This design was run with a modified .lib file in place of the original IHP SG13G2 PDK's. Gate delays, capacitances and power were changed (see the excerpt below), so these are not the results of the original IHP SG13G2. The PDK's .lef, .gds and wire RC files are unchanged.

$ cat src/rtl/s2d_pkg.sv
`default_nettype none
// +--------------------------------------------------------------------------+
// | s2d_pkg : shared types and constants for the sparse-to-dense scheduler    |
// | Revision: 1.0                                                            |
// +--------------------------------------------------------------------------+
package s2d_pkg;

  localparam int NUM_POLY   = 2;
  localparam int DSN_STRIDE = 160;
  localparam int DRAIN_CYC  = 2;

  typedef enum logic [2:0] {
    ST_IDLE   = 3'd0,
    ST_CLR    = 3'd1,
    ST_CSTART = 3'd2,
    ST_CWAIT  = 3'd3,
    ST_DRAIN  = 3'd4,
    ST_FIN    = 3'd5
  } state_e;

endpackage
`default_nettype wire

$ cat src/rtl/s2d_sched.sv
`default_nettype none
// +--------------------------------------------------------------------------+
// | s2d_sched : zero-fills the dense RAM, then sequences the sparse2dense    |
// | converter over each polynomial region; owns the dense RAM port.          |
// | Revision: 1.0                                                            |
// +--------------------------------------------------------------------------+
module s2d_sched #(
  parameter int DSN_ADDR_W = 9,
  parameter int G_ADDR_W   = 8,
  parameter int G_DAT_W    = 64,
  parameter int H_ADDR_W   = 7,
  parameter int DSN_STRIDE = s2d_pkg::DSN_STRIDE,
  parameter int NUM_POLY   = s2d_pkg::NUM_POLY,
  parameter int TIMEOUT    = 2048
) (
  input  logic                  clk,
  input  logic                  rst,
  input  logic                  start,
  output logic                  busy,
  output logic                  done,
  output logic                  err,
  output logic                  s2d_rst_b,
  output logic                  s2d_start,
  input  logic                  s2d_done,
  input  logic [H_ADDR_W-1:0]   s2d_spa_addr,
  input  logic [G_ADDR_W-1:0]   s2d_dsn_addr,
  input  logic                  s2d_dsn_we,
  input  logic [G_DAT_W-1:0]    s2d_dsn_wdata,
  output logic [H_ADDR_W:0]     spa_addr,
  output logic [DSN_ADDR_W-1:0] dsn_addr,
  output logic                  dsn_we,
  output logic [G_DAT_W-1:0]    dsn_wdata,
  input  logic                  hst_req,
  input  logic [DSN_ADDR_W-1:0] hst_addr,
  output logic                  hst_gnt
);

  import s2d_pkg::*;

  localparam int WD_W     = $clog2(TIMEOUT + 1);
  localparam int CLR_LAST = NUM_POLY * DSN_STRIDE - 1;

  state_e                state_q, state_d;
  logic [DSN_ADDR_W-1:0] clr_addr_q, clr_addr_d;
  logic                  poly_q, poly_d;
  logic [WD_W-1:0]       wd_q, wd_d;
  logic                  drn_q, drn_d;
  logic                  err_q, err_d;
  logic                  busy_q, done_q, s2d_start_q, abort_q;
  logic                  timeout_hit;
  logic [DSN_ADDR_W-1:0] cnv_addr;

  // State register
  always_ff @(posedge clk) begin
    if (rst) begin
      state_q <= ST_IDLE;
    end else begin
      state_q <= state_d;
    end
  end

  always_comb begin
    state_d     = state_q;
    clr_addr_d  = clr_addr_q;
    poly_d      = poly_q;
    wd_d        = wd_q;
    drn_d       = drn_q;
    err_d       = err_q;
    timeout_hit = 1'b0;
    unique case (state_q)
      ST_IDLE: begin
        if (start) begin
          state_d    = ST_CLR;
          clr_addr_d = '0;
          poly_d     = 1'b0;
          err_d      = 1'b0;
        end
      end
      ST_CLR: begin
        if (clr_addr_q == DSN_ADDR_W'(CLR_LAST)) begin
          state_d = ST_CSTART;
        end else begin
          clr_addr_d = clr_addr_q + 1'b1;
        end
      end
      ST_CSTART: begin
        wd_d    = '0;
        state_d = ST_CWAIT;
      end
      ST_CWAIT: begin
        // A done arriving on the final watchdog cycle still counts as success
        if (s2d_done) begin
          state_d = ST_DRAIN;
          drn_d   = 1'b0;
        end else if (wd_q == WD_W'(TIMEOUT - 1)) begin
          timeout_hit = 1'b1;
          err_d       = 1'b1;
          state_d     = ST_FIN;
        end else begin
          wd_d = wd_q + 1'b1;
        end
      end
      ST_DRAIN: begin
        if (drn_q == 1'(DRAIN_CYC - 1)) begin
          if (int'(poly_q) < NUM_POLY - 1) begin
            poly_d  = poly_q + 1'b1;
            state_d = ST_CSTART;
          end else begin
            state_d = ST_FIN;
          end
        end else begin
          drn_d = drn_q + 1'b1;
        end
      end
      ST_FIN: begin
        state_d = ST_IDLE;
      end
      default: begin
        state_d = ST_IDLE;
      end
    endcase
  end

  always_ff @(posedge clk) begin
    if (rst) begin
      clr_addr_q  <= '0;
      poly_q      <= 1'b0;
      wd_q        <= '0;
      drn_q       <= 1'b0;
      err_q       <= 1'b0;
      busy_q      <= 1'b0;
      done_q      <= 1'b0;
      s2d_start_q <= 1'b0;
      abort_q     <= 1'b0;
    end else begin
      clr_addr_q  <= clr_addr_d;
      poly_q      <= poly_d;
      wd_q        <= wd_d;
      drn_q       <= drn_d;
      err_q       <= err_d;
      busy_q      <= (state_d != ST_IDLE);
      done_q      <= (state_q == ST_FIN);
      s2d_start_q <= (state_d == ST_CSTART);
      abort_q     <= timeout_hit;
    end
  end

  assign cnv_addr = DSN_ADDR_W'(poly_q) * DSN_ADDR_W'(DSN_STRIDE)
                  + DSN_ADDR_W'(s2d_dsn_addr);

  // Dense port owner: host while idle, clear counter, then converter
  always_comb begin
    dsn_addr  = '0;
    dsn_we    = 1'b0;
    dsn_wdata = '0;
    unique case (state_q)
      ST_IDLE: begin
        dsn_addr = hst_req ? hst_addr : '0;
      end
      ST_CLR: begin
        dsn_addr = clr_addr_q;
        dsn_we   = 1'b1;
      end
      ST_CWAIT, ST_DRAIN: begin
        dsn_addr  = cnv_addr;
        dsn_we    = s2d_dsn_we;
        dsn_wdata = s2d_dsn_wdata;
      end
      default: begin
        dsn_addr = '0;
      end
    endcase
  end

  assign spa_addr  = {poly_q, s2d_spa_addr};
  assign hst_gnt   = (state_q == ST_IDLE);
  assign busy      = busy_q;
  assign done      = done_q;
  assign err       = err_q;
  assign s2d_start = s2d_start_q;
  assign s2d_rst_b = ~(rst | abort_q);

endmodule
`default_nettype wire

$ cat config.mk
export PLATFORM = ihp-sg13g2
export DESIGN_NAME = s2d_sched
export DESIGN_NICKNAME = d
export VERILOG_FILES = /design/src/rtl/s2d_pkg.sv /design/src/rtl/s2d_sched.sv
export SDC_FILE = /design/constraint.sdc
export NUM_CORES = 1
export LEC_CHECK = 0
export BUFFER_PORTS_ARGS = -buffer_cell sg13g2_buf_2
export CORE_MARGIN = 20
export CORE_UTILIZATION = 45
export CTS_CLUSTER_SIZE = 7
export DETAILED_ROUTE_END_ITERATION = 6
export LIB_FILES = /design/modified/sg13g2_stdcell_typ_1p20V_25C.lib
export PLACE_DENSITY = 0.83
export SYNTH_ARGS = -nofsm -noshare
export SYNTH_HDL_FRONTEND = slang
export SYNTH_SLANG_ARGS = --single-unit
$ cat constraint.sdc
create_clock -name clk -period 2.49 [get_ports clk]
set_clock_uncertainty 0.15 [all_clocks]
set_input_delay 0.747 -clock clk [delete_from_list [all_inputs] [get_ports clk]]
set_output_delay 0.747 -clock clk [all_outputs]
set_load 0.05 [all_outputs]
$ cat ihp-sg13g2_excerpts/config.mk
# Excerpt of ihp-sg13g2/config.mk
# A value set with ?= is a default, which the design's own settings replace.
export DONT_USE_CELLS += \
sg13g2_lgcp_1 \
sg13g2_sighold \
sg13g2_slgcp_1 \
sg13g2_dfrbp_2
export IO_PLACER_V ?= Metal2
export IO_PLACER_H ?= Metal3
export CORE_MARGIN ?= 17.5
export PLACE_DENSITY ?= 0.65
export MIN_ROUTING_LAYER    ?= Metal2
export MAX_ROUTING_LAYER    ?= Metal5
$ cat ihp-sg13g2_excerpts/tech.lef
# Excerpt of ihp-sg13g2/lef/sg13g2_tech.lef
LAYER Metal2
  TYPE ROUTING ;
  DIRECTION VERTICAL ;
  PITCH 0.48 ;
  WIDTH 0.20 ;
END Metal2
LAYER Metal3
  TYPE ROUTING ;
  DIRECTION HORIZONTAL ;
  PITCH 0.42 ;
  WIDTH 0.20 ;
END Metal3
LAYER Metal4
  TYPE ROUTING ;
  DIRECTION VERTICAL ;
  PITCH 0.48 ;
  WIDTH 0.20 ;
END Metal4
LAYER Metal5
  TYPE ROUTING ;
  DIRECTION HORIZONTAL ;
  PITCH 0.42 ;
  WIDTH 0.20 ;
END Metal5
# Excerpt of ihp-sg13g2/lef/sg13g2_stdcell.lef
SITE CoreSite
  CLASS CORE ;
  SIZE 0.48 BY 3.78 ;
END CoreSite
$ cat ihp-sg13g2_excerpts/setRC.tcl
# Excerpt of ihp-sg13g2/setRC.tcl
# kohm/um and pF/um, for estimates until the routed wires are extracted.
set_layer_rc -layer Metal2 -resistance 2.53519E-03 -capacitance 1.69121E-04
set_layer_rc -layer Metal3 -resistance 1.54329E-03 -capacitance 1.82832E-04
set_layer_rc -layer Metal4 -resistance 6.31424E-04 -capacitance 1.66454E-04
set_layer_rc -layer Metal5 -resistance 6.84051E-04 -capacitance 8.57431E-05
set_wire_rc -signal -resistance 2.07259E-03 -capacitance 1.73072E-04
set_wire_rc -clock -resistance 2.48603E-03 -capacitance 1.44812E-04
$ cat ihp-sg13g2_excerpts/modified/cells.lib
/* modified .lib (not the original values) */
/* An excerpt, not the whole library; the values are the modified ones that the flow read. It holds,
   for a selection of cell families, the type with the most instances after synthesis (run 1). It
   also covers part of the worst setup path after layout (run 1). Delay tables are given for some
   arcs of that path, cut to the rows and columns near its slews and loads. Where several tables fit
   an arc's edges, the slowest sets its delay; tables that set no delay on this path are left out.
   The other tables are samples, cut to their first index points. Other cells, attributes and tables
   are omitted. */
/* /design/modified/sg13g2_stdcell_typ_1p20V_25C.lib (modified) */
library (sg13g2_stdcell_typ_1p20V_25C) {
  delay_model : table_lookup;
  capacitive_load_unit (1,pf);
  leakage_power_unit : "1pW";
  time_unit : "1ns";
  voltage_unit : "1V";
  nom_voltage : 1.2;
  power_lut_template (POWER_7x7ds1) {
    variable_1 : input_transition_time;
    variable_2 : total_output_net_capacitance;
  }
  lu_table_template (TIMING_DELAY_7x7ds1) {
    variable_1 : input_net_transition;
    variable_2 : total_output_net_capacitance;
  }
  power_lut_template (passive_POWER_7x1ds1) {
    variable_1 : input_transition_time;
  }
  cell (sg13g2_a21oi_1) {
    area : 9.072;
    cell_leakage_power : 92.7264;
    pin (Y) {
      direction : "output";
      function : "!((A1*A2)+B1)";
      internal_power () {
        related_pin : "B1";
        rise_power (POWER_7x7ds1) {
          index_1 ("0.0186, 0.0966");
          index_2 ("0.001, 0.0234");
          values ( \
            "0.00136696, 0.0016397", \
            "0.00133073, 0.00148801" \
          );
        }
      }
    }
    pin (A1) {
      direction : "input";
      capacitance : 0.00277281;
    }
    pin (A2) {
      direction : "input";
      capacitance : 0.00280553;
    }
    pin (B1) {
      direction : "input";
      capacitance : 0.00264803;
    }
  }
  cell (sg13g2_a22oi_1) {
    area : 10.8486;
    pin (Y) {
      direction : "output";
      function : "!((A1*A2)+(B1*B2))";
      timing () {
        related_pin : "B1";
        timing_sense : negative_unate;
        timing_type : combinational;
        when : "(A1 * !A2)";
        cell_fall (TIMING_DELAY_7x7ds1) {
          index_1 ("0.0186, 0.0966");
          index_2 ("0.001, 0.0234");
          values ( \
            "0.0361463, 0.121921", \
            "0.059868, 0.156193" \
          );
        }
      }
    }
    pin (A1) {
      direction : "input";
      capacitance : 0.00285532;
    }
    pin (A2) {
      direction : "input";
      capacitance : 0.00284803;
    }
    pin (B1) {
      direction : "input";
      capacitance : 0.00279484;
    }
    pin (B2) {
      direction : "input";
      capacitance : 0.00277416;
    }
  }
  cell (sg13g2_and2_1) {
    area : 9.072;
    cell_leakage_power : 100.455;
    pin (X) {
      direction : "output";
      function : "(A*B)";
      timing () {
        related_pin : "A";
        timing_sense : positive_unate;
        timing_type : combinational;
        cell_rise (TIMING_DELAY_7x7ds1) {
          index_1 ("0.0186, 0.0966, 0.174");
          index_2 ("0.001, 0.0234");
          values ( \
            "0.0470712, 0.0959082", \
            "0.0699259, 0.119454", \
            "0.0849238, 0.135038" \
          );
        }
      }
      internal_power () {
        related_pin : "B";
        rise_power (POWER_7x7ds1) {
          index_1 ("0.0186, 0.0966");
          index_2 ("0.001, 0.0234, 0.039");
          values ( \
            "0.00548293, 0.00576533, 0.00576698", \
            "0.00530995, 0.00556275, 0.00563034" \
          );
        }
      }
    }
    pin (A) {
      direction : "input";
      capacitance : 0.00177979;
    }
    pin (B) {
      direction : "input";
      capacitance : 0.00177528;
    }
  }
  cell (sg13g2_buf_1) {
    area : 7.2576;
    cell_leakage_power : 49.6426;
    pin (X) {
      direction : "output";
      function : "A";
      timing () {
        related_pin : "A";
        timing_sense : positive_unate;
        timing_type : combinational;
        cell_rise (TIMING_DELAY_7x7ds1) {
          index_1 ("0.0186, 0.0966");
          index_2 ("0.001, 0.0234, 0.039");
          values ( \
            "0.0357846, 0.0830268, 0.114402", \
            "0.0597415, 0.107444, 0.13887" \
          );
        }
      }
    }
    pin (A) {
      direction : "input";
      capacitance : 0.00192388;
    }
  }
  cell (sg13g2_buf_2) {
    area : 9.072;
    pin (X) {
      direction : "output";
      function : "A";
      timing () {
        related_pin : "A";
        timing_sense : positive_unate;
        timing_type : combinational;
        cell_rise (TIMING_DELAY_7x7ds1) {
          index_1 ("0.0186, 0.0966, 0.174");
          index_2 ("0.001, 0.0468, 0.078, 0.1296");
          values ( \
            "0.0403692, 0.0908654, 0.122376, 0.174181", \
            "0.067326, 0.118601, 0.150077, 0.201846", \
            "0.0847678, 0.137109, 0.168633, 0.220466" \
          );
        }
      }
    }
    pin (A) {
      direction : "input";
      capacitance : 0.00222637;
    }
  }
  cell (sg13g2_dfrbpq_1) {
    area : 48.9888;
    cell_leakage_power : 398.202;
    pin (Q) {
      direction : "output";
      function : "IQ";
      timing () {
        related_pin : "CLK";
        timing_sense : non_unate;
        timing_type : rising_edge;
        cell_rise (TIMING_DELAY_7x7ds1) {
          index_1 ("0.0186, 0.0966, 0.174");
          index_2 ("0.001, 0.0234");
          values ( \
            "0.0828454, 0.117425", \
            "0.102758, 0.137642", \
            "0.116363, 0.151182" \
          );
        }
      }
    }
    pin (CLK) {
      direction : "input";
      capacitance : 0.00218805;
      internal_power () {
        rise_power (passive_POWER_7x1ds1) {
          index_1 ("0.0186, 0.0966");
          values ( \
            "0.00706995, 0.00682272" \
          );
        }
      }
    }
    pin (D) {
      direction : "input";
      capacitance : 0.0011215;
    }
    pin (RESET_B) {
      direction : "input";
      capacitance : 0.00401846;
    }
    ff (IQ,IQN) {
      clear : "RESET_B'";
      clocked_on : "CLK";
      next_state : "D";
    }
  }
  cell (sg13g2_inv_1) {
    area : 5.4432;
    cell_leakage_power : 35.2818;
    pin (Y) {
      direction : "output";
      function : "!(A)";
      timing () {
        related_pin : "A";
        timing_sense : negative_unate;
        timing_type : combinational;
        cell_rise (TIMING_DELAY_7x7ds1) {
          index_1 ("0.0186, 0.0966, 0.174");
          index_2 ("0.001, 0.0234");
          values ( \
            "0.0131614, 0.054334", \
            "0.0254934, 0.0815226", \
            "0.031654, 0.103059" \
          );
        }
      }
    }
    pin (A) {
      direction : "input";
      capacitance : 0.00278143;
    }
  }
  cell (sg13g2_mux2_1) {
    area : 18.144;
    cell_leakage_power : 145.34;
    pin (X) {
      direction : "output";
      function : "(!S*A0)+(S*A1)";
      timing () {
        related_pin : "A0";
        timing_sense : positive_unate;
        timing_type : combinational;
        cell_rise (TIMING_DELAY_7x7ds1) {
          index_1 ("0.0186, 0.0966, 0.174");
          index_2 ("0.001, 0.0234, 0.039");
          values ( \
            "0.0458799, 0.0868911, 0.112669", \
            "0.0665036, 0.107708, 0.133542", \
            "0.0805379, 0.122261, 0.148178" \
          );
        }
      }
    }
    pin (A0) {
      direction : "input";
      capacitance : 0.00233566;
    }
    pin (A1) {
      direction : "input";
      capacitance : 0.00242307;
    }
    pin (S) {
      direction : "input";
      capacitance : 0.00424226;
    }
  }
  cell (sg13g2_nand2_1) {
    area : 7.2576;
    cell_leakage_power : 51.1847;
    pin (Y) {
      direction : "output";
      function : "!(A*B)";
      timing () {
        related_pin : "B";
        timing_sense : negative_unate;
        timing_type : combinational;
        cell_rise (TIMING_DELAY_7x7ds1) {
          index_1 ("0.0186, 0.0966");
          index_2 ("0.001, 0.0234");
          values ( \
            "0.0142987, 0.048728", \
            "0.0282078, 0.0720754" \
          );
        }
      }
    }
    pin (A) {
      direction : "input";
      capacitance : 0.00277049;
    }
    pin (B) {
      direction : "input";
      capacitance : 0.002859;
    }
  }
  cell (sg13g2_nor2_1) {
    area : 7.2576;
    cell_leakage_power : 38.974;
    pin (Y) {
      direction : "output";
      function : "!(A+B)";
      timing () {
        related_pin : "A";
        timing_sense : negative_unate;
        timing_type : combinational;
        cell_rise (TIMING_DELAY_7x7ds1) {
          index_1 ("0.0186, 0.0966, 0.174");
          index_2 ("0.001, 0.0234");
          values ( \
            "0.0411089, 0.169459", \
            "0.0642984, 0.199959", \
            "0.0768986, 0.226572" \
          );
        }
      }
    }
    pin (A) {
      direction : "input";
      capacitance : 0.00231092;
    }
    pin (B) {
      direction : "input";
      capacitance : 0.00221849;
    }
  }
  cell (sg13g2_o21ai_1) {
    area : 9.072;
    cell_leakage_power : 91.1808;
    pin (Y) {
      direction : "output";
      function : "!((A1+A2)*B1)";
      timing () {
        related_pin : "A1";
        timing_sense : negative_unate;
        timing_type : combinational;
        cell_rise (TIMING_DELAY_7x7ds1) {
          index_1 ("0.0186, 0.0966, 0.174");
          index_2 ("0.001, 0.0234");
          values ( \
            "0.0461206, 0.154303", \
            "0.0657903, 0.176662", \
            "0.07858, 0.195798" \
          );
        }
      }
    }
    pin (A1) {
      direction : "input";
      capacitance : 0.00262981;
    }
    pin (A2) {
      direction : "input";
      capacitance : 0.00260567;
    }
    pin (B1) {
      direction : "input";
      capacitance : 0.00250351;
    }
  }
  cell (sg13g2_or2_1) {
    area : 9.072;
    cell_leakage_power : 86.1713;
    pin (X) {
      direction : "output";
      function : "(A+B)";
      timing () {
        related_pin : "A";
        timing_sense : positive_unate;
        timing_type : combinational;
        cell_rise (TIMING_DELAY_7x7ds1) {
          index_1 ("0.0186, 0.0966, 0.174");
          index_2 ("0.001, 0.0234, 0.039");
          values ( \
            "0.0496027, 0.10766, 0.145881", \
            "0.0823068, 0.140825, 0.179092", \
            "0.103397, 0.16268, 0.200912" \
          );
        }
      }
    }
    pin (A) {
      direction : "input";
      capacitance : 0.00232062;
    }
    pin (B) {
      direction : "input";
      capacitance : 0.00215929;
    }
  }
  cell (sg13g2_tiehi) {
    area : 7.2576;
    cell_leakage_power : 31.3557;
    pin (L_HI) {
      direction : "output";
      function : "1";
    }
  }
  cell (sg13g2_xor2_1) {
    area : 14.5152;
    cell_leakage_power : 162.639;
    pin (X) {
      direction : "output";
      function : "(A^B)";
      timing () {
        related_pin : "A";
        timing_sense : non_unate;
        timing_type : combinational;
        cell_rise (TIMING_DELAY_7x7ds1) {
          index_1 ("0.0186, 0.0966, 0.174");
          index_2 ("0.001, 0.0234");
          values ( \
            "0.0581389, 0.18876", \
            "0.0864662, 0.221529", \
            "0.103801, 0.249114" \
          );
        }
      }
    }
    pin (A) {
      direction : "input";
      capacitance : 0.00453876;
    }
    pin (B) {
      direction : "input";
      capacitance : 0.00405713;
    }
  }
}
# results with the modified .lib
# Word level (Yosys, flattened, before mapping)
# Index checks and enable logic that the tools add are counted.
[totals]
output_inout_bits = 88
elab_cells = 78
in_bits = 94
regBits = 31
[op_classes]
reduce_logical = 14
mux = 28
n_lt_le_gt_ge = 1
mul = 1
n_bitwise = 3
add_sub_neg = 5
eq_ne = 16
[ops]
columns = ["cell", "n"]
rows = [
  ["$mux W64", 1],
  ["$mux W9", 3],
  ["$pmux W9 S3", 1],
  ["$mux W12", 2],
  ["$pmux W12 S2", 1],
  ["$mux W3", 6],
  ["$pmux W9 S2", 1],
  ["$ne A2 B2 Y1 const B", 8],
  ["$pmux W3 S5", 1],
  ["$add A12 B1 Y12 const B", 1],
  ["$eq A12 B11 Y1 const B", 1],
  ["$reduce_bool A2 Y1", 5],
  ["$add A9 B1 Y9 const B", 1],
  ["$add A9 B8 Y9", 1],
  ["$eq A3 B2 Y1 const B", 3],
  ["$eq A9 B9 Y1 const B", 1],
  ["$mux W1", 8],
  ["$pmux W1 S2", 4],
  ["$reduce_and A4 Y1", 2],
  ["$eq A3 B3 Y1 const B", 2],
  ["$reduce_and A3 Y1", 2],
  ["$mul A1 B3 Y4 const B", 1],
  ["$eq A3 B1 Y1 const B", 1],
  ["$logic_not A3 Y1", 1],
  ["other kinds (8)", 10],
]

# Depth between registers and ports, before layout
# Gate-level depths: netlist (run 1).
[logic_depth]
depth_word = 5
depth_mapped = 8

# Worst setup path after synthesis (run 1)
# Ideal clock, no wire load.
[synth_path]
path_type = "input to output"
start = "input rst"
end = "output s2d_rst_b"
path_buffers = 2
required_time_ns = 1.593
t_arrival_ns = 1.226
path_stages = 3
setup_slack_ns = 0.367
cell_sequence = "buf_1 -> buf_1 -> nor2_1"
[synth_between]
elab_chain_len = 2
[synth_rtl]
columns = ["element", "line_no", "source"]
rows = [
  ["start: declaration", "s2d_sched.sv:17", "input logic rst,"],
  ["$or A1 B1 Y1", "s2d_sched.sv:181", "assign s2d_rst_b = ~(rst | abort_q);"],
  ["$not A1 Y1", "s2d_sched.sv:181", ""],
  ["end: declaration", "s2d_sched.sv:22", "output logic s2d_rst_b,"],
]
# No other way between the ends.

# Final worst setup path (run 1)
[layout_path]
start = "input hst_req"
end = "output dsn_addr[1]"
[layout_between]
elab_chain_len = 2
[layout_rtl]
columns = ["element", "line_no", "source"]
rows = [
  ["start: declaration", "s2d_sched.sv:33", "input logic hst_req,"],
  ["$mux W9", "s2d_sched.sv:158", "dsn_addr = hst_req ? hst_addr : '0;"],
  ["$pmux W9 S3", "s2d_sched.sv:156", "unique case (state_q)"],
  ["end: declaration", "s2d_sched.sv:30", "output logic [DSN_ADDR_W-1:0] dsn_addr,"],
]
# No other way between the ends.

# The excerpt's cells in the synthesized netlist (run 1)
[synth_cell_usage]
columns = ["cell_type", "n", "total_area_um2"]
rows = [
  ["and2_1", 68, 616.9],
  ["dfrbpq_1", 31, 1518.7],
  ["nand2_1", 30, 217.7],
  ["a21oi_1", 26, 235.9],
  ["nor2_1", 26, 188.7],
  ["buf_1", 25, 181.4],
  ["o21ai_1", 17, 154.2],
  ["inv_1", 10, 54.4],
  ["a22oi_1", 9, 97.6],
  ["buf_2", 6, 54.4],
  ["or2_1", 6, 54.4],
  ["xor2_1", 5, 72.6],
  ["mux2_1", 3, 54.4],
  ["tiehi", 1, 7.3],
  ["other types (20)", 71, 809.2],
  ["all cells", 334, 4317.9],
]

# Worst setup path after layout (run 1), arc by arc
# With extracted wires. A load is pins plus wire; the timer also models wire resistance, so a delay can differ from the table's value at that load.
[layout_launch]
path_type = "input to output"
port_arrival_ns = 0.7470
[layout_arcs]
columns = ["cell_type", "arc", "edges", "wire_delay_in_ns", "input_transition_ns", "load_cap_pF", "arc_delay_ns", "t_out_ns"]
rows = [
  ["buf_2", "A to X", "rise to rise", 0.0000, 0.0001, 0.0024, 0.0355, 0.7826],
  ["and2_1", "A to X", "rise to rise", 0.0000, 0.0120, 0.0193, 0.0847, 0.8673],
  ["buf_1", "A to X", "rise to rise", 0.0002, 0.0642, 0.0218, 0.0938, 0.9613],
  ["a22oi_1", "B1 to Y", "rise to fall", 0.0002, 0.0694, 0.0036, 0.0625, 1.0239],
  ["nand2_1", "B to Y", "fall to rise", 0.0000, 0.0488, 0.0043, 0.0253, 1.0492],
  ["buf_2", "A to X", "rise to rise", 0.0000, 0.0194, 0.0566, 0.1003, 1.1495],
]
[layout_capture]
t_arrival_ns = 1.1506
required_time_ns = 1.5930
setup_slack_ns = 0.4424

# results with the modified .lib
==> results.toml, run 1 <==
[cts]
cts_hold_buffers = 0
cts_sinks = 31
cts_tree = "done"
cts_root_buf = "buf_4"
cts_buffer_depth = 2
clk_pin_slew_worst_paths_ps = 30
htree_levels = 3
insertion_delay_ps = 150
cts-resized-gates = 0
numCtsBuffers = 9
cts_setup_buffers = 0

[critical_path]
cp.arrival_ps = 1150
path_class = "primary input to output port"
r2r_cells = 6
startpoint_type = "primary input"
crit_fanout = 5
required_ps = 1590
r2r-end = "s2d_start$_SDFF_PP0_"
rrSetupSlack_ps = 1380
end_kind = "output port"
r2r-start = "state_q[2]$_SDFF_PP0_"

[floorplanning]
dieArea_sq_um = 19030
die_x_microns = 138.0
tap_cells = 0
start_util_pct = 46.90
core_sq_um = 9208
rows = 25
die_h_microns = 138.0
pin_count = 182

[detailed_routing]
metal3_length_microns = 6896
via_per_inst = 5.470
drt_iter0_drc = 163
first_pass_iters = 4
routed_wl_microns = 13340
drtAntennaViolNets = 0
route.detailed.drc = 0
avgRoutedWirePerCell_microns = 24.98
wl_metal2_microns = 5835
vias = 2921
dr_wl_metal4_microns = 576

[global_route]
grt.total_usage_pct = 9.287
antenna_found_initial = 0
grt_pass1_wl_microns = 19440
grt_overflow = 0
busiest_layer = "Metal2"
grt_max_degree = 9
grt_use_metal4_pct = 0.3174
grt_pass1_vias = 2676
grt_util_metal2_pct = 21.34
grtUsagemetal3_pct = 16.08

[pwr]
power.total_mw = 1.084
powerDensity_nw_per_um2 = 177.8
p_leak_nw = 127.5
ir_drop_mv = 1.438

[yosys]
avgSynthCellArea_sq_um = 12.93
ys_seq_elements = 31
synthMuxAreaShare_pct = 1.261
synth_warnings = 1
synthSimpleGateAreaFrac_pct = 40.05
synth_comb_area_leader = "simple AND/OR/NAND/NOR gates"
synthCells = 334
synthFlopType = "dfrbpq_1"
syn_area_sq_um = 4318
yosysTopAreaCellShare_pct = 35.17
synth_area_leaders = "dfrbpq_1 35%, and2_1 14%, a21oi_1 5.5%"
synth_top_cell_by_area = "dfrbpq_1"
synth_compound_area_share_pct = 13.19
synth_common_cells = "68 x and2_1, 31 x dfrbpq_1, 30 x nand2_1"
seq_area_frac_synth_pct = 35.17
synth_xor_area_share_pct = 2.353
post-synth-top-count-cell = "and2_1"
synth_cell_types = 34

[min_path]
hold_path_class = "flop to flop"
holdPathStages = 2
min-delay-start = "wd_q[11]$_SDFFE_PP0P_"
holdPathEnd = "wd_q[11]$_SDFFE_PP0P_"

[timing]
setup_viol = 0
fanout_violations = 0
timing.fmax_ghz = 0.4884
worst_pin_slew_ps = 403.1
finalCriticalPeriod_ps = 2048
rsz0062_at_grt = "no"
slew_headroom_pct = 83.92
slew_violations = 0
hold_viol_final = 0
fin_crit_sh_pct = 82.24
tns_ps = 0

[outcome]
status = "complete, no violations"

[layout]
layout.nets = 629
syn2layout_area_growth_pct = 41.18
diodes = 0
drive_gt1_share_pct = 34.46
fillers = 490

[place]
gp_congestion = 0.7011
numPortBuffers = 167
dp_hpwl_microns = 11650

[flow_run]
maxCapViolCount = 0
power by group:
group / total (mW) / internal (mW) / switching (mW)
combinational: 0.399 / 0.122 / 0.277
sequential: 0.455 / 0.446 / 0.00914
clock: 0.230 / 0.127 / 0.103
total: 1.08 / 0.694 / 0.389
layout by cell type (no fill, tap or decap), drive strengths merged, types with 5 or more instances in the layout:
master / n
nor2b: 5
nor3: 11
nor2: 26
buf: 203
nand2: 31
a22oi: 9
dfrbpq: 31
xor2: 5
nand3: 12
tiehi: 31
o21ai: 17
nand3b: 5
and2: 68
nor4: 5
a21oi: 28
or2: 6
nand2b: 9
inv: 10
state kept, by name, indices dropped and copies added (netlist names):
signal / flops
wd_q: 12
drn_q: 1
done: 1
state_q: 3
err: 1
abort_q: 1
poly_q: 1
busy: 1
clr_addr_q: 9
s2d_start: 1
critical path: stages:
cell and delay (ps):
buf_2 40, and2_1 80, buf_1 90, a22oi_1 60, nand2_1 30, buf_2 100
area by class of cell:
class	instances	area [sq um]	share of cell area [%]
Multi-Input combinational cell	259	2455	40.27
Timing Repair Buffer	193	1704	27.95
Sequential cell	31	1519	24.91
Tie cell	31	225.0	3.690
Clock buffer	10	139.7	2.292
Inverter	10	54.43	0.8929
logic make-up (layout without fill, tap and decap cells):
logic type	after synthesis	in the layout
and+or+nand+nor	191	191
AOI/OAI and AO/OA	58	58
buffers and inverters	43	213
DFF	31	31
xor gates and xnor gates	7	7
muxes	3	3
other	1	31
per-stage QoR:
step | cells | util [%] | instance area (sq um) | hold WS, ps | worst slack [ps]
after global placement | 524 | 64.69 | 5957 | -1.762 | 462.7
final | 534 | 66.21 | 6096 | 11.56 | 442.3
after detailed placement | 524 | 64.69 | 5957 | 6.833 | 444.7
after floorplan | 364 | - | 4536 | -10.38 | 367.1
after global routing | 534 | 66.21 | 6096 | 17.28 | 350.5
after CTS | 534 | 66.21 | 6096 | 10.58 | 444.0
routing by layer:
metal   vias to the layer above  share of wire [%]
Metal5                        -               0.25
Metal1                     1495                  -
Metal4                        2                4.3
Metal3                      101                 52
Metal2                     1323                 44
worst max-delay path by stage:
stage                                from            end  slack, ps  cells past startpoint
finish                            hst_req    dsn_addr[1]        440                      6
global route        state_q[2]$_SDFF_PP0_  dsn_wdata[39]        350                      9
CTS                               hst_req    dsn_addr[1]        440                      6
detailed placement                hst_req    dsn_addr[1]        440                      6
global placement                  hst_req    dsn_addr[1]        460                      6
floorplan                             rst      s2d_rst_b        370                      3
Note: power is estimated with default switching activity, not from simulation.
==> run 2: changes to the inputs <==
- ABC_AREA: not set -> 1
- PLACE_DENSITY: 0.83 -> 0.81
- clock period: 2.49 -> 1.9 ns (I/O delays scaled with it)
# results with the modified .lib
==> run 2 against run 1 <==
Routed wire length up 3.6%. Sequential share of layout area down 1.9 points. Synthesized cell count up 39%. Via count up 11%. Core utilization down 0.75 points. Largest power group unchanged.
==> results.toml, run 2 <==
[yosys]
synthCells = 465
avgSynthCellArea_sq_um = 10.26
synth_area_leaders = "dfrbpq_1 32%, nand2_1 25%, inv_1 15%"
synthMuxAreaShare_pct = 0
post-synth-top-count-cell = "nand2_1"
synth_cell_types = 19
synth_warnings = 1
synthSimpleGateAreaFrac_pct = 43.73
seq_area_frac_synth_pct = 31.83
yosysTopAreaCellShare_pct = 31.83
synth_comb_area_leader = "simple AND/OR/NAND/NOR gates"
synthFlopType = "dfrbpq_1"
synth_xor_area_share_pct = 0.6084
synth_top_cell_by_area = "dfrbpq_1"
synth_compound_area_share_pct = 3.726
synth_common_cells = "165 x nand2_1, 132 x inv_1, 50 x nand3_1"
ys_seq_elements = 31
syn_area_sq_um = 4772

[pwr]
powerDensity_nw_per_um2 = 156.3
p_leak_nw = 139.2
power.total_mw = 1.033
ir_drop_mv = 2.327

[global_route]
grt.total_usage_pct = 8.785
antenna_found_initial = 0
grt_pass1_vias = 3022
grt_max_degree = 9
grt_overflow = 0
grt_pass1_wl_microns = 19930

[layout]
drive_gt1_share_pct = 27.64
syn2layout_area_growth_pct = 38.48
top_regs = "wd_q x12, clr_addr_q x9, state_q x3"
layout.nets = 768
final_area_sq_um = 6608
layout_common_cells = "168 x buf_2, 165 x nand2_1, 132 x inv_1"
max_flop_register = "wd_q"
final_core_util_pct = 65.46
largest_reg_flops = 12
diodes = 0
fillers = 553
finalNonFillerCells = 673
mostFrequentLayoutCell = "buf_2"

[timing]
slew_headroom_pct = 92.40
setup_viol = 0
rsz0062_at_grt = "no"
tns_ps = 0
finalCriticalPeriod_ps = 1713
worst_pin_slew_ps = 190.6
fanout_violations = 0
holdWs_ps = 29.80
fin_crit_sh_pct = 90.15
setup_slack_ps = 187.2
slew_violations = 0
hold_viol_final = 0
timing.fmax_ghz = 0.5838

[critical_path]
startpoint_type = "flop"
cp.arrival_ps = 990
cpPeakStageDelay_ps = 150
rrSetupSlack_ps = 830
required_ps = 1180
path_cells = "nor2_1 > nand2_1 > nand2_1 > buf_1 > buf_1 > buf_1 > nand2_1 > inv_1 > buf_2"
slowest_stage = "nor2_1"
r2r_cells = 12
r2r-start = "state_q[2]$_SDFF_PP0_"
path_buf_inv = 5
r2r-end = "err$_SDFFE_PP0P_"
worst-path-stages = 9
crit_fanout = 8
end_kind = "output port"
crit_family = "buffers and inverters"
path_class = "flop to output port"

[cts]
insertion_delay_ps = 150
cts_root_buf = "buf_4"
cts_sinks = 31
cts_tree = "done"
cts_buffer_depth = 2
clk_pin_slew_worst_paths_ps = 30
numCtsBuffers = 9
htree_levels = 3
cts-resized-gates = 0

[place]
gp_congestion = 0.5148
numPortBuffers = 167
dp_hpwl_microns = 12180
placed_cells = 662
placed_area_sq_um = 6452
place_worst_setup_slack_ps = 199.1

[min_path]
hold_path_class = "flop to flop"
holdPathEnd = "done$_SDFF_PP0_"
holdPathStages = 2
min-delay-start = "state_q[2]$_SDFF_PP0_"

[detailed_routing]
route.detailed.drc = 0
first_pass_iters = 4
avgRoutedWirePerCell_microns = 20.53
vias = 3236
drtAntennaViolNets = 0
drt_iter0_drc = 137
via_per_inst = 4.808
routed_wl_microns = 13820

[floorplanning]
die_x_microns = 143.0
rows = 26
die_h_microns = 143.0
dieArea_sq_um = 20440
pin_count = 182
start_util_pct = 47.27
core_sq_um = 10100
tap_cells = 0

[outcome]
status = "complete, no violations"

[flow_run]
maxCapViolCount = 0
## run 2: cell types whose count changed in the layout (fill, tap and decap cells not counted), moves of 8 or more
cell	delta
nor2_1	-22
a22oi_1	-9
nand4_1	+8
nand3_1	+38
and2_1	-68
a21oi_1	-25
inv_1	+122
nand2_1	+135
nor3_1	-10
## run 2: worst max path at each step
stage,to,from,slack [ps]
after floorplan,dsn_addr[7],s2d_dsn_addr[6],250
after detailed placement,dsn_addr[7],s2d_dsn_addr[5],200
final,dsn_wdata[26],state_q[0]$_SDFF_PP0_,190
after global routing,dsn_wdata[26],state_q[0]$_SDFF_PP0_,90
after global placement,dsn_addr[7],s2d_dsn_addr[5],210
after CTS,dsn_wdata[26],state_q[0]$_SDFF_PP0_,190
## run 2: cells by family (layout without fill, tap and decap cells)
kind of cell	count (synthesis)	in the layout
buf+inv	157	335
other cells	1	31
simple gates	256	256
flops	31	31
xor+xnor	2	2
compound gates	18	18
## run 2: layout make-up
type / count / area (sq um) / area share [%]
flip-flops and latches: 31 / 1519 / 22.98
tie cells: 31 / 225.0 / 3.405
repair buffers: 192 / 1706 / 25.81
multi-input cells: 276 / 2293 / 34.71
clock buffers: 10 / 139.7 / 2.114
inverters: 133 / 725.8 / 10.98
## run 2: where the power goes
part / total (mW) / internal, mW / switching (mW)
logic: 0.156 / 0.0613 / 0.0950
clock network: 0.301 / 0.167 / 0.134
registers: 0.576 / 0.572 / 0.00368
## run 2: per-layer routing
| metal | vias to the layer above | GRT usage (%) | wire, microns |
|---|---|---|---|
| Metal4 | 0 | 0.1158 | 398 |
| Metal1 | 1757 | - | - |
| Metal3 | 103 | 15.09 | 7054 |
| Metal5 | - | 0 | 0 |
| Metal2 | 1376 | 20.54 | 6362 |
## run 2: repair_timing
item                      4_1_cts  5_1_grt
setup buffers                   0        0
hold endpoints to repair        1        0
hold buffers                    1        0
## run 2: tightest hold or removal path, stage by stage, from the launching register on
cell,delay (ps)
dfrbpq_1,110
nand3_1,30
nor2_1,20
==> run 3: changes to the inputs <==
- CORE_MARGIN: 20 -> 35
# results with the modified .lib
==> run 3 against run 2 <==
Global-route usage shrank 1.7 points. Sequential share of layout area barely moved. Setup slack improved by 29 ps. Highest routed layer is now Metal5. Clock power decreased by 2%. Critical path depth is 3 lower.
==> results.toml, run 3 (same netlist as run 2, synthesis figures left out) <==
[detailed_routing]
via_per_inst = 4.796
avgRoutedWirePerCell_microns = 24.31
drt_iter0_drc = 173
first_pass_iters = 5
drtAntennaViolNets = 0
routed_wl_microns = 16340
route.detailed.drc = 0
vias = 3223

[floorplanning]
dieArea_sq_um = 29920
start_util_pct = 47.27
pin_count = 182
die_x_microns = 173.0
tap_cells = 0
die_h_microns = 173.0
core_sq_um = 10100
rows = 26

[place]
numPortBuffers = 167
placed_area_sq_um = 6445
dp_hpwl_microns = 14620
place_worst_setup_slack_ps = 223.2
gp_congestion = 0.6681

[pwr]
p_comb_share_pct = 15.1
swShare_pct = 22.05
p_leak_nw = 141.1
p_switching_uw = 226.1
power.total_mw = 1.026
ir_drop_mv = 3.390
powerDensity_nw_per_um2 = 155.4
internal-power_uw = 799.3
pwr-share-clk_pct = 28.7
power_frac_seq_pct = 56.2

[timing]
slew_violations = 0
setup_viol = 0
rsz0062_at_grt = "no"
timing.fmax_ghz = 0.5941
finalCriticalPeriod_ps = 1683
fin_crit_sh_pct = 88.60
slew_headroom_pct = 92.36
hold_viol_final = 0
setup_slack_ps = 216.7
tns_ps = 0
worst_pin_slew_ps = 191.5
fanout_violations = 0

[cts]
cts_buffer_depth = 2
cts_setup_buffers = 0
htree_levels = 3
insertion_delay_ps = 140
numCtsBuffers = 9
cts_tree = "done"
cts_sinks = 31
clk_pin_slew_worst_paths_ps = 20
cts_root_buf = "buf_4"

[min_path]
hold_path_class = "flop to flop"

[global_route]
grt_overflow = 0
grt_pass1_wl_microns = 23450
antenna_found_initial = 0
grt_pass1_vias = 3062
grt_max_degree = 9
grt.total_usage_pct = 7.122

[layout]
layout.nets = 767
diodes = 0
final_area_sq_um = 6601
mostFrequentLayoutCell = "buf_2"
top_regs = "wd_q x12, clr_addr_q x9, state_q x3"
layout_common_cells = "168 x buf_2, 165 x nand2_1, 132 x inv_1"
largest_reg_flops = 12
max_flop_register = "wd_q"
drive_gt1_share_pct = 27.68
syn2layout_area_growth_pct = 38.33
fillers = 545

[critical_path]
cpPeakStageDelay_ps = 110
required_ps = 1180
end_kind = "output port"
path_class = "primary input to output port"
cp.arrival_ps = 960
path_buf_inv = 2
timing.critical_path.mode_cell = "nand3_1"
crit_fanout = 4
crit_family = "buffers and inverters"
path_cells = "buf_2 > nand3_1 > a21o_1 > nand3_1 > nand3_1 > buf_2"
slowest_stage = "a21o_1"
startpoint_type = "primary input"

[flow_run]
maxCapViolCount = 0

[outcome]
status = "complete, no violations"
==> run 3: worst reg2reg max path, delay by kind of cell (launching register included) <==
family | cells | stage delay [ps]
AOI/OAI and AO/OA | 1 | 60
buffers and inverters | 6 | 410
DFF | 1 | 110
and+or+nand+nor | 4 | 240
==> run 3: path summary, 6_finish.rpt <==
check | start | endpoint | slack, ps | cells after the start
worst max-delay path | s2d_dsn_addr[5] | dsn_addr[7] | 220 | 6
worst min-delay path | err$_SDFFE_PP0P_ | err$_SDFFE_PP0P_ | 30 | 4
worst max register to register | state_q[1]$_SDFF_PP0_ | clr_addr_q[5]$_SDFFE_PP0P_ | 860 | 11
worst min register to register | err$_SDFFE_PP0P_ | err$_SDFFE_PP0P_ | 30 | 4
==> run 3: stage by stage <==
stage	instances	utilization, %	hold slack, ps
after global placement	661	63.84	-12.36
after detailed placement	661	63.84	-8.788
after CTS	672	65.38	27.72
after global routing	672	65.38	37.42
final	672	65.38	29.04
after floorplan	495	-	-19.08
==> run 3: final cells by class <==
type	instances	area (sq um)	area share [%]
multi-input combinational	276	2293	34.74
tie	31	225.0	3.408
clock buffer	10	139.7	2.117
timing repair buffer	191	1698	25.73
inverter	133	725.8	11.00
sequential	31	1519	23.01
==> run 3: repair_timing <==
item,4_1_cts,5_1_grt
setup endpoints to repair,0,0
hold buffers,1,0
gates resized for setup,0,0
endpoints found under the hold margin,1,0
==> run 3: power by group through the flow <==
stage	combinational, mW	sequential (mW)	clock (mW)
after floorplan	0.0812	0.585	0
after global placement	0.151	0.580	0
after detailed placement	0.154	0.580	0
after CTS	0.155	0.576	0.307
after global routing	0.169	0.576	0.331
final	0.155	0.576	0.294
==> run 3: layer usage <==
layer	global-route usage (%)	routed length (microns)
Metal4	0.1578	390
Metal3	14.12	9063
Metal5	0	19
Metal2	14.15	6865
